### src/rtl/bp_mem_1rw_arbiter.sv
// Round-robin arbiter sharing one 1RW byte-masked SRAM among num_req_p requesters.
// Optional zero-fill sequence after reset: define BP_MEM_1RW_ARBITER_INIT_EN.
module bp_mem_1rw_arbiter #(
    parameter int num_req_p = 2,
    parameter int width_p   = 64,
    parameter int els_p     = 512,
    localparam int addr_width_lp   = $clog2(els_p),
    localparam int mask_width_lp   = width_p >> 3,
    localparam int req_id_width_lp = $clog2(num_req_p)
) (
    input  logic                                 clk_i,
    input  logic                                 reset_n_i,
    input  logic [num_req_p-1:0]                 v_i,
    input  logic [num_req_p-1:0]                 w_i,
    input  logic [num_req_p*addr_width_lp-1:0]   addr_i,
    input  logic [num_req_p*width_p-1:0]         data_i,
    input  logic [num_req_p*mask_width_lp-1:0]   write_mask_i,
    output logic [num_req_p-1:0]                 yumi_o,
    output logic [num_req_p-1:0]                 data_v_o,
    output logic [width_p-1:0]                   data_o,
    output logic                                 busy_o,
    output logic                                 mem_v_o,
    output logic                                 mem_w_o,
    output logic [addr_width_lp-1:0]             mem_addr_o,
    output logic [width_p-1:0]                   mem_data_o,
    output logic [mask_width_lp-1:0]             mem_write_mask_o,
    input  logic [width_p-1:0]                   mem_data_i
);

    logic [num_req_p-1:0][addr_width_lp-1:0] addr_a;
    logic [num_req_p-1:0][width_p-1:0]       data_a;
    logic [num_req_p-1:0][mask_width_lp-1:0] mask_a;

    assign addr_a = addr_i;
    assign data_a = data_i;
    assign mask_a = write_mask_i;

    logic [req_id_width_lp-1:0] rr_ptr;
    logic [req_id_width_lp-1:0] grant_id;
    logic [req_id_width_lp-1:0] cand;
    logic                       grant_found;
    logic                       arb_en;
    logic                       rd_pending;
    logic [req_id_width_lp-1:0] rd_id;
    int unsigned                idx;

`ifdef BP_MEM_1RW_ARBITER_INIT_EN
    typedef enum logic {ST_INIT, ST_RUN} state_e;
    state_e                   state;
    logic [addr_width_lp-1:0] init_addr;

    always_ff @(posedge clk_i or negedge reset_n_i) begin
        if (!reset_n_i) begin
            state     <= ST_INIT;
            init_addr <= '0;
        end else if (state == ST_INIT) begin
            if (init_addr == addr_width_lp'(els_p - 1)) begin
                state <= ST_RUN;
            end else begin
                init_addr <= init_addr + 1'b1;
            end
        end
    end

    assign busy_o = (state == ST_INIT);
    assign arb_en = reset_n_i & (state == ST_RUN);
`else
    assign busy_o = 1'b0;
    assign arb_en = reset_n_i;
`endif

    // Search from rr_ptr upward, wrapping; the first valid requester wins.
    always_comb begin
        grant_found = 1'b0;
        grant_id    = '0;
        idx         = 0;
        cand        = '0;
        for (int unsigned i = 0; i < num_req_p; i++) begin
            idx = 32'(rr_ptr) + i;
            if (idx >= num_req_p) idx = idx - num_req_p;
            cand = req_id_width_lp'(idx);
            if (!grant_found && v_i[cand]) begin
                grant_found = 1'b1;
                grant_id    = cand;
            end
        end
    end

    always_comb begin
        yumi_o = '0;
        if (grant_found && arb_en) yumi_o[grant_id] = 1'b1;
    end

    // With no grant, grant_id is 0 so the pins follow requester 0.
    always_comb begin
        mem_v_o          = |yumi_o;
        mem_w_o          = w_i[grant_id];
        mem_addr_o       = addr_a[grant_id];
        mem_data_o       = data_a[grant_id];
        mem_write_mask_o = mask_a[grant_id];
`ifdef BP_MEM_1RW_ARBITER_INIT_EN
        if (state == ST_INIT) begin
            mem_v_o          = reset_n_i;
            mem_w_o          = 1'b1;
            mem_addr_o       = init_addr;
            mem_data_o       = '0;
            mem_write_mask_o = '1;
        end
`endif
    end

    always_ff @(posedge clk_i or negedge reset_n_i) begin
        if (!reset_n_i) begin
            rr_ptr     <= '0;
            rd_pending <= 1'b0;
            rd_id      <= '0;
        end else begin
            if (|yumi_o) begin
                rr_ptr <= (grant_id == req_id_width_lp'(num_req_p - 1)) ? '0 : grant_id + 1'b1;
            end
            rd_pending <= (|yumi_o) & ~w_i[grant_id];
            rd_id      <= grant_id;
        end
    end

    always_comb begin
        data_v_o = '0;
        if (rd_pending) data_v_o[rd_id] = 1'b1;
    end

    assign data_o = mem_data_i;

endmodule

### config.mk
export PLATFORM = asap7
export DESIGN_NAME = bp_mem_1rw_arbiter
export DESIGN_NICKNAME = d
export VERILOG_FILES = /design/src/rtl/bp_mem_1rw_arbiter.sv
export SDC_FILE = /design/constraint.sdc
export NUM_CORES = 1
export LEC_CHECK = 0
export BUFFER_PORTS_ARGS = -buffer_cell BUFx2_ASAP7_75t_R
export CORE_AREA = 1 1 12.2 12.4
export CORNER = TC
export DETAILED_ROUTE_END_ITERATION = 7
export DIE_AREA = 0 0 13.2 13.4
export MAX_ROUTING_LAYER = M5
export PLACE_DENSITY = 0.61
export RECOVER_POWER = 25
export SYNTH_ARGS = -nofsm -noshare
export SYNTH_HDL_FRONTEND = slang
export SYNTH_SLANG_ARGS = --single-unit
### constraint.sdc
# times in ps, capacitances in fF
create_clock -name clk_i -period 240 [get_ports clk_i]
set_clock_uncertainty 20 [all_clocks]
set_input_delay 24 -clock clk_i [delete_from_list [all_inputs] [get_ports clk_i]]
set_output_delay 24 -clock clk_i [all_outputs]
set_load 5 [all_outputs]
Word level (Yosys, flattened, before mapping)

Index checks and enable logic that the tools add are counted.

Register bits: 3
Output and inout port bits: 152
Logic and storage cells: 48

Add/sub/neg operators: 4
Order comparisons: 8
Muxes and demuxes: 25
Bitwise gates (word level): 2
Reduce and logical (&&, ||, !) cells: 6

Operator list:

| cell                                                                                 | number |
|---|---|
| 64-bit two-way mux                                                                   | 2 |
| 9-bit two-way mux                                                                    | 2 |
| 8-bit two-way mux                                                                    | 2 |
| 1-bit two-way mux                                                                    | 15 |
| 1-bit by 2-bit < comparator with 1-bit output (second input constant)                | 4 |
| 1-bit logical AND                                                                    | 4 |
| 2-bit two-way mux                                                                    | 2 |
| 1-bit by 1-bit adder with 2-bit output (second input constant)                       | 1 |
| 1-bit demux with 1-bit select                                                        | 2 |
| 1-bit greater-or-equal comparator (second input constant)                            | 2 |
| 1-bit by 2-bit greater-or-equal comparator with 1-bit output (second input constant) | 1 |
| 2-bit greater-or-equal comparator (second input constant)                            | 1 |
| 2-bit OR reduction                                                                   | 1 |
| 1-bit subtractor (second input constant)                                             | 2 |
| 1-bit adder (second input constant)                                                  | 1 |
| 1-bit AND                                                                            | 1 |
| 1-bit logical NOT                                                                    | 1 |
| 1-bit NOT                                                                            | 1 |

Depth between registers and ports, before layout

Gate-level depths: netlist (run 1).

Word-level depth: 15
Mapped depth: 5
Depth with buffers taken out: 4

Worst setup path before layout (run 1)

No wires, ideal clock.

Kind: reg-to-output
From: register rr_ptr
To: output mem_addr_o[8]
Arrival time: 195.3 ps
Slack: 0.7 ps
Stages on the path, launching flop included: 6
Path buffers: 2
Path through: DFFASRHQNx1 > NAND2x2 > NAND2x1 > BUFx6f > BUFx6f > AO21x1

Longest elaborated chain between the ends: 10

RTL lines:

| element                                                                                          | line | source |
|---|---|---|
| start, declared                                                                                  | 38   | `logic [req_id_width_lp-1:0] rr_ptr;` |
| start signal, assigned                                                                           | 119  | `rr_ptr <= (grant_id == req_id_width_lp'(num_req_p - 1)) ? '0 : grant_id + 1'b1;` |
| 1-bit by 2-bit greater-or-equal comparator with 1-bit output or 1-bit subtractor (tied branches) | 80   | `if (idx >= num_req_p) idx = idx - num_req_p;` |
| 1-bit two-way mux                                                                                | 80   |  |
| 1-bit two-way mux (not written as such) (2 in series)                                            | 82   | `if (!grant_found && v_i[cand]) begin` |
| 1-bit two-way mux                                                                                | 82   |  |
| 1-bit logical NOT                                                                                | 82   |  |
| 1-bit logical AND                                                                                | 82   |  |
| 1-bit two-way mux (*)                                                                            | 82   |  |
| 9-bit two-way mux (not written as such) (*) (2 in series)                                        | 98   | `mem_addr_o = addr_a[grant_id];` |
| end, declared                                                                                    | 24   | `output logic [addr_width_lp-1:0] mem_addr_o,` |

Mark *: on every way between the ends. The rest lies on a longest branch, timed or not. The select of a mux whose other input is x is not followed.

Worst setup path after layout (run 1)

From: register rr_ptr
To: output mem_data_o[14]

Longest elaborated chain between the ends: 10

RTL lines:

| element                                                                                          | line | source |
|---|---|---|
| 1-bit by 2-bit greater-or-equal comparator with 1-bit output or 1-bit subtractor (tied branches) | 80   |  |
| 1-bit two-way mux                                                                                | 80   |  |
| 1-bit two-way mux (not written as such) (2 in series)                                            | 82   |  |
| 1-bit two-way mux                                                                                | 82   |  |
| 1-bit logical NOT                                                                                | 82   |  |
| 1-bit logical AND                                                                                | 82   |  |
| 1-bit two-way mux (*)                                                                            | 82   |  |
| 64-bit two-way mux (not written as such) (*) (2 in series)                                       | 99   | `mem_data_o = data_a[grant_id];` |
| end, declared                                                                                    | 25   | `output logic [width_p-1:0] mem_data_o,` |

Marks and branches as above.

==> results.ini, run 1 <==
[global_routing]
grt_usage = 0.08806
overflow = 0
grt_pass1_wl_mm = 1.586
grt_start_max_net_pins = 84
grt_pass1_vias = 3351

[yosys]
synth_top_area_frac = 0.2902
synthesis.area_sq_um = 26.38
syn-instance-count = 279
synth_sequential_area_ratio = 0.04312
syn_area_per_cell_sq_um = 0.09453
yosysUniqueCellTypes = 21
synth-seq-cells = 3
synth_top_cell_by_area = AO21x2
yosysWarnings = 1
ys_top_cells_by_area = AO21x2 29%, AND3x1 28%, BUFx2 19%

[drt]
wl_per_cell_um = 2.077
drtPass1Iterations = 3
vias = 3428
wirelength_m2_um = 392
viasPerCell = 6.290
drc = 0
routed_wl_mm = 1.132
m3_length_um = 456
ant_nets = 0
wl_m4_um = 171
drt-initial-drc-count = 34

[floorplan]
die_h_um = 13.40
num_rows = 41
core_area_sq_um = 123.1
die-area_sq_um = 176.9
start_util = 0.2142
fp.dieW_um = 13.20
io_pins = 384

[clock_tree]
path_clk_slew_ps = 10
clockBufferDepth = 2
cts.sinks = 3
cts_tree = done
htreeDepth = 1
cts_made_buffers = 3
insertion_delay_ps = 44
ctsRootBufferMaster = BUFx4

[worst_setup_path]
critical-path-max-stage-delay_ps = 68
slowest_stage = DFFASRHQNx1
crit_family = flip-flops
critPathKind = register to output port
crit_required_ps = 196
path_cells = NAND2x2, BUFx24, AND3x1, AO21x2, BUFx3
cp-end-kind = output port
crit_arrival_ps = 276
cp_max_fo = 42
cp_num_buf_inv = 2
startpoint_type = register

[flow_run]
cap_violations = 0

[power]
power_density_nw_per_um2 = 9558
ir_worst_vdd_v = 0.004458
p_leak_nw = 47.55

[sta]
fmax_mhz = 3130
layout_setup_ws_ps = -79.50
rsz0062_at_grt = yes
relSlewSlack = 0.7356
holdWs_ps = 2.472
finalCritPeriodShare = 1.331
setup_viol = 83
timing.final.hold_violations = 0
finalMaxSlewViolations = 0
min_period_ps = 319.5
worst_slew_pin_slew_ps = 84.60

[cells_and_area]
fin_cells = 545
fill_cells = 531
drive_gt1_frac = 0.7732
layout_commonest_cell = BUFx2
syn_to_final_growth_pct = 80.76
diodes = 0
fin_nets = 696
final_cell_mix = 179 x BUFx2, 84 x AND3x1, 75 x AO21x2, 75 x BUFx6f, 12 x BUFx3

[run_status]
violations = negative setup slack
status = finished with violations

[placed_design]
dpl.hpwl_um = 880.7
place_inst = 530
place_congestion = 0.6758
port_buffers = 254

[min_path]
min_path_type = input port to register

## cells in the mapped netlist
cell / n
AND2x2: 1
TIELOx1: 1
INVx1: 4
NOR2x1: 1
BUFx6f: 19
BUFx2: 69
OR2x2: 1
AO21x2: 75
NAND2x2: 1
INVx2: 1
OA21x2: 1
TIEHIx1: 1
AND3x1: 84
BUFx3: 5
NAND2x1: 1
DFFASRHQNx1: 3
BUFx4f: 1
AO21x1: 7
OA211x2: 1
AO32x1: 1
AOI21x1: 1
## final cells by class
cell class | instances | area (sq um) | area share
Clock buffer | 4 | 0.3791 | 0.007951
Tie cell | 4 | 0.1750 | 0.003670
Inverter | 5 | 0.2333 | 0.004893
Multi-Input combinational cell | 175 | 16.62 | 0.3486
Tap cell | 82 | 2.391 | 0.05015
Sequential cell | 3 | 1.137 | 0.02385
Timing Repair Buffer | 272 | 26.74 | 0.5609
## per-stage QoR
step                      area, sq um  power (mW)  setup slack, ps  TNS [ps]  utilization
after floorplan                 26.46      0.2911           0.6918         0            -
after global placement          40.21      0.3341           -15.74    -897.6       0.3265
after detailed placement        40.21      0.3352           -20.35     -1158       0.3265
after CTS                       42.08      0.3859           -65.60     -4897       0.3417
after global routing            47.68      0.4697           -76.62     -5746       0.3872
final                           47.68      0.4557           -79.50     -5521       0.3872
## where the power goes
part / internal (mW) / switching (mW) / leakage [nW]
Combinational: 0.221 / 0.186 / 46.6
Sequential: 0.0137 / 0.00167 / 0.499
Clock: 0.0262 / 0.00763 / 0.426
## path summary, 6_finish.rpt
kind | startpoint | to | slack, ps | depth (start not counted)
min in group asynchronous | reset_n_i | rd_id | 12 | 4
worst max-delay path | rr_ptr | mem_data_o[14] | -80 | 5
worst min-delay path | w_i[0] | rd_pending | 2 | 4
max in group asynchronous | reset_n_i | rr_ptr | 171 | 4
worst max register to register | rr_ptr | rd_pending | 15 | 5
worst min register to register | rr_ptr | rr_ptr | 97 | 4
## metal layers
metal,share of wire,global-route usage,up-vias
M4,0.15,0.03852,216
M1,-,-,1272
M6,0,-,0
M3,0.40,0.1146,387
M5,0.099,0.04007,0
M2,0.35,0.1429,1553
M7,0,-,-
## what timing repair did
| item | 4_1_cts | 5_1_grt |
|---|---|---|
| hold buffers | 5 | 0 |
| pin swaps | 1 | 6 |
| setup buffers | 0 | 2 |
| cloned | 0 | 4 |
| endpoints found under the setup margin | 84 | 84 |
| gates resized for setup | 52 | 181 |
| hold endpoints to repair | 4 | 0 |
## worst register-to-register path, delay by kind of cell (launching register included)
family	cells	stage delay [ps]
AO/OA/AOI/OAI	1	25
flip-flops	1	68
AND/OR/NAND/NOR	2	51
buffers and inverters	2	44
## registers in the layout, indices dropped and copies added, names as in the netlist
signal / count
rd_pending: 1
rr_ptr: 1
rd_id: 1
## logic make-up after synthesis
| family | count (synthesis) | synth area share |
|---|---|---|
| compound gates | 86 | 0.3306 |
| buf+inv | 99 | 0.3256 |
| flops | 3 | 0.04312 |
| other cells | 2 | 0.003317 |
| simple gates | 89 | 0.2974 |
Power figures use the tool's default switching activity.
==> run 2: changes to the inputs <==
Settings changed: REMOVE_ABC_BUFFERS set to 1.
==> results.ini, run 2 (synthesis results as in run 1) <==
[run_status]
status = finished with violations
violations = negative setup slack

[placed_design]
placed_area_sq_um = 40.21  ; unchanged
port_buffers = 254  ; unchanged
dpl.hpwl_mm = 1.657  ; +88%
place_congestion = 0.7032  ; +4.1%
place_inst = 530  ; unchanged

[worst_setup_path]
crit_start = rr_ptr
timing.rr.start = rr_ptr
cp_max_fo = 29  ; -31%
crit_arrival_ps = 270  ; -6 ps
crit_required_ps = 196  ; about the same
cp-end-kind = output port
startpoint_type = register
critPathKind = register to output port

[drt]
viasPerCell = 6.536  ; +3.9%
drc = 0  ; unchanged
m3_length_um = 501  ; +9.9%
drtPass1Iterations = 3  ; unchanged
drt-initial-drc-count = 96  ; +180%
vias = 3588  ; +4.7%
top_layer = M5
wl_m4_um = 582  ; +240%
wl_per_cell_um = 3.554  ; +71%
routed_wl_mm = 1.951  ; +72%
ant_nets = 0  ; unchanged
wirelength_m2_um = 459  ; +17%

[clock_tree]
ctsRootBufferMaster = BUFx4
clockBufferDepth = 2  ; unchanged
insertion_delay_ps = 44  ; about the same
path_clk_slew_ps = 10  ; about the same
cts_tree = done
htreeDepth = 1  ; unchanged
cts.sinks = 3  ; unchanged
cts_made_buffers = 3  ; unchanged

[sta]
worst_slew_pin_slew_ps = 94.26  ; +9.665 ps
setup_viol = 83  ; unchanged
timing.final.hold_violations = 0  ; unchanged
relSlewSlack = 0.7054  ; -0.03020
rsz0062_at_grt = yes
finalCritPeriodShare = 1.307  ; -0.02381
finalMaxSlewViolations = 0  ; unchanged
layout_setup_ws_ps = -73.79  ; +5.713 ps
min_period_ps = 313.8  ; -5.713 ps
fmax_mhz = 3187  ; +1.8%

[floorplan]
io_pins = 384  ; unchanged
core_area_sq_um = 123.1  ; unchanged
start_util = 0.2142  ; unchanged
die_h_um = 13.40  ; unchanged
num_rows = 41  ; unchanged
fp.dieW_um = 13.20  ; unchanged
die-area_sq_um = 176.9  ; unchanged

[global_routing]
grt_pass1_wl_mm = 2.507  ; +58%
grt_start_max_net_pins = 84  ; unchanged
grt_usage = 0.1589  ; +0.07085
overflow = 0  ; unchanged
grt_pass1_vias = 3489  ; +4.1%

[flow_run]
cap_violations = 0  ; unchanged

[cells_and_area]
top_regs = rd_id (1), rd_pending (1), rr_ptr (1)
syn_to_final_growth_pct = 80.16
final_cell_mix = 188 x BUFx2, 84 x AND3x1, 75 x AO21x2
fin_nets = 700  ; +0.57%
drive_gt1_frac = 0.7752  ; +0.001942
stdcell_area_sq_um = 47.52  ; -0.34%
utilization = 0.3859  ; -0.001303
layout_commonest_cell = BUFx2
fin_cells = 549  ; +0.73%
diodes = 0  ; unchanged

[power]
power_density_nw_per_um2 = 9655  ; +1.0%
p_total_uw = 458.8  ; +0.68%
p_leak_nw = 47.19  ; -0.74%
ir_worst_vdd_v = 0.004230  ; -5.1%

[min_path]
worstHoldStart = w_i[0]
min_path_type = input port to register

-- run 2: per-stage QoR --
step | setup TNS (ps) | setup WS (ps) | hold WS (ps)
2_1_floorplan | -23712 | -282.5 | -17.16
3_3_place_gp | -1105 | -18.39 | 3.027
3_5_place_dp | -1242 | -19.02 | 3.593
4_1_cts | -4870 | -64.02 | 2.369
5_1_grt | -6016 | -79.49 | 4.136
6_report | -5451 | -73.79 | 2.773
-- run 2: routing by layer --
layer  vias up  GRT usage
M2        1597     0.1583
M6           0          -
M5           0     0.1497
M1        1280          -
M7           -          -
M3         427     0.1311
M4         284     0.2040
-- run 2: worst paths after layout --
check,to,slack [ps],depth (start not counted)
max,mem_data_o[7],-74,5
min,rd_pending,3,4
max reg2reg,rd_pending,7,5
min reg2reg,rr_ptr,97,4
max in group asynchronous,rd_id,172,4
min in group asynchronous,rr_ptr,11,4
-- run 2: repair_timing --
action,CTS,global route
cloned,0,7
setup endpoints to repair,84,85
gates resized for setup,76,122
pin swaps,5,15
endpoints found under the hold margin,4,0
hold buffers,5,0
setup buffers,0,3
-- run 2: final cells by class --
class | count | area [sq um]
Sequential cell | 3 | 1.137
Tie cell | 4 | 0.1750
Timing Repair Buffer | 276 | 26.58
Multi-Input combinational cell | 175 | 16.62
Inverter | 5 | 0.2333
Clock buffer | 4 | 0.3791
Fill cell | 603 | 75.63
Tap cell | 82 | 2.391
-- run 2: worst max-delay path: stages, from the launching register on --
cell         delay [ps]
DFFASRHQNx1          67
NAND2x2              33
NAND2x2              19
BUFx12               32
AO21x2               33
BUFx2                27
-- run 2: power by group --
group	internal [mW]	total [mW]	switching, mW	leakage [nW]
clock network	0.0262	0.0349	0.00868	0.426
logic	0.220	0.409	0.189	46.3
registers	0.0137	0.0153	0.00164	0.499
total	0.259	0.459	0.199	47.2
==> run 3: changes to the inputs <==
Settings changed: TNS_END_PERCENT set to 1.
==> results.ini, run 3 (synthesis results as in run 1) <==
[clock_tree]
cts.sinks = 3  ; unchanged
clockBufferDepth = 2  ; unchanged
insertion_delay_ps = 45  ; about the same
cts_tree = done
cts_made_buffers = 3  ; unchanged
ctsRootBufferMaster = BUFx4
path_clk_slew_ps = 10  ; about the same
htreeDepth = 1  ; unchanged

[cells_and_area]
top_regs = rd_id (1), rd_pending (1), rr_ptr (1)
fill_cells = 607  ; +0.66%
regArea_sq_um = 1.137  ; unchanged
multi_input_area_sq_um = 16.62  ; unchanged
diodes = 0  ; unchanged
final_cell_mix = 186 x BUFx2, 84 x AND3x1, 75 x AO21x2
syn_to_final_growth_pct = 78.50
layout_commonest_cell = BUFx2
drive_gt1_frac = 0.7737  ; -0.001454
fin_nets = 697  ; -0.43%

[worst_setup_path]
ff2ff_setup_slack_ps = 4  ; -2 ps
cp_max_fo = 20  ; -31%
cp-end-kind = output port
crit_arrival_ps = 265  ; -4 ps
crit_required_ps = 196  ; about the same
critPathKind = register to output port
startpoint_type = register

[power]
p_int_uw = 254.2  ; -2.0%
p_sw_uw = 198.7  ; -0.28%
p_total_uw = 453.0  ; -1.2%
switching_share = 0.4387  ; +0.004255
ir_worst_vdd_v = 0.004131  ; -2.3%
p_leak_nw = 46.39  ; -1.7%
seqPwrFrac = 0.034  ; about the same
p_comb_frac = 0.889  ; -0.002
power.share.clock = 0.077  ; about the same
power_density_nw_per_um2 = 9623  ; -0.33%

[floorplan]
start_util = 0.2142  ; unchanged
core_area_sq_um = 123.1  ; unchanged
die_h_um = 13.40  ; unchanged
fp.dieW_um = 13.20  ; unchanged
die-area_sq_um = 176.9  ; unchanged
io_pins = 384  ; unchanged
num_rows = 41  ; unchanged

[global_routing]
grt_pass1_wl_mm = 2.500  ; -0.28%
grt_pass1_vias = 3493  ; +0.11%
overflow = 0  ; unchanged
grt_start_max_net_pins = 84  ; unchanged
grt_usage = 0.1586  ; -0.0003587

[placed_design]
place_congestion = 0.7032  ; unchanged
port_buffers = 254  ; unchanged
dpl.hpwl_mm = 1.657  ; unchanged

[drt]
viasPerCell = 6.641  ; +1.6%
ant_nets = 0  ; unchanged
routed_wl_mm = 1.969  ; +0.92%
drc = 0  ; unchanged
drt-initial-drc-count = 97  ; +1.0%
wl_per_cell_um = 3.606  ; +1.5%
drtPass1Iterations = 5  ; +2
vias = 3626  ; +1.1%

[min_path]
min_path_type = input port to register

[sta]
finalMaxSlewViolations = 0  ; unchanged
worst_slew_pin_slew_ps = 83.18  ; -11.08 ps
layout_setup_ws_ps = -69.36  ; +4.428 ps
timing.final.hold_violations = 0  ; unchanged
rsz0062_at_grt = yes
holdWs_ps = 2.414  ; -0.3589 ps
fmax_mhz = 3232  ; +1.4%
min_period_ps = 309.4  ; -4.428 ps
relSlewSlack = 0.7401  ; +0.03462
finalCritPeriodShare = 1.289  ; -0.01845
tns_ps = -5333  ; +118.5 ps
setup_viol = 84  ; +1.2%

[run_status]
violations = negative setup slack
status = finished with violations

[flow_run]
cap_violations = 0  ; unchanged

==> run 3: changes by cell type in the layout (fill, tap and decap cells not counted) <==
cell / change
BUFx6f: -1
BUFx16f: +1
BUFx12f: -2
BUFx3: -2
BUFx12: -1
BUFx2: -2
BUFx4f: +4
==> run 3: metrics by stage <==
step / cell area (sq um) / instances / utilization / worst slack (ps)
3_3_place_gp: 40.21 / 530 / 0.3265 / -18.39
4_1_cts: 41.57 / 539 / 0.3376 / -65.76
3_5_place_dp: 40.21 / 530 / 0.3265 / -19.02
6_report: 47.08 / 546 / 0.3823 / -69.36
5_1_grt: 47.08 / 546 / 0.3823 / -76.79
2_1_floorplan: 18.11 / 187 / - / -282.5
==> run 3: per-layer routing <==
layer  wire length, um  up-vias  track usage
M7                   0        -            -
M6                   0        0            -
M5                 409        0       0.1497
M4                 572      288       0.2020
M3                 515      439       0.1304
M2                 471     1625       0.1596
M1                   -     1274            -
==> run 3: worst paths after layout <==
| check | depth (start not counted) | endpoint | startpoint |
|---|---|---|---|
| hold reg to reg | 3 | rr_ptr | rr_ptr |
| min in group asynchronous | 4 | rr_ptr | reset_n_i |
| max in group asynchronous | 4 | rd_id | reset_n_i |
| setup reg to reg | 5 | rd_pending | rr_ptr |
| setup / recovery | 6 | mem_data_o[63] | rr_ptr |
| hold / removal | 4 | rd_pending | w_i[0] |
==> run 3: final cells by class <==
| cell class | instances | share of cell area |
|---|---|---|
| inverters | 5 | 0.004955 |
| flip-flops and latches | 3 | 0.02416 |
| well taps | 82 | 0.05079 |
| multi-input cells | 175 | 0.3531 |
| tie cells | 4 | 0.003716 |
| repair buffers | 273 | 0.5553 |
| clock buffers | 4 | 0.008052 |
==> run 3: worst max-delay path: stages, from the launching register on <==
cell and delay [ps]:
DFFASRHQNx1 67, NAND2x2 33, BUFx6f 28, BUFx12f 22
AND3x1 26, AO21x1 17, BUFx3 24
==> run 3: power by group through the flow <==
stage	logic [mW]	clock network [mW]	registers [mW]
global route	0.416	0.0365	0.0154
CTS	0.334	0.0353	0.0154
global placement	0.322	0	0.0155
finish	0.403	0.0350	0.0153
detailed placement	0.323	0	0.0157
floorplan	0.194	0	0.0161
==> run 3: repair_timing <==
item / in CTS / in global routing
cloned: 0 / 5
pin swaps: 5 / 17
hold buffers: 5 / 0
setup endpoints to repair: 84 / 85
setup buffers: 0 / 2
gates resized for setup: 30 / 168
hold endpoints to repair: 4 / 0
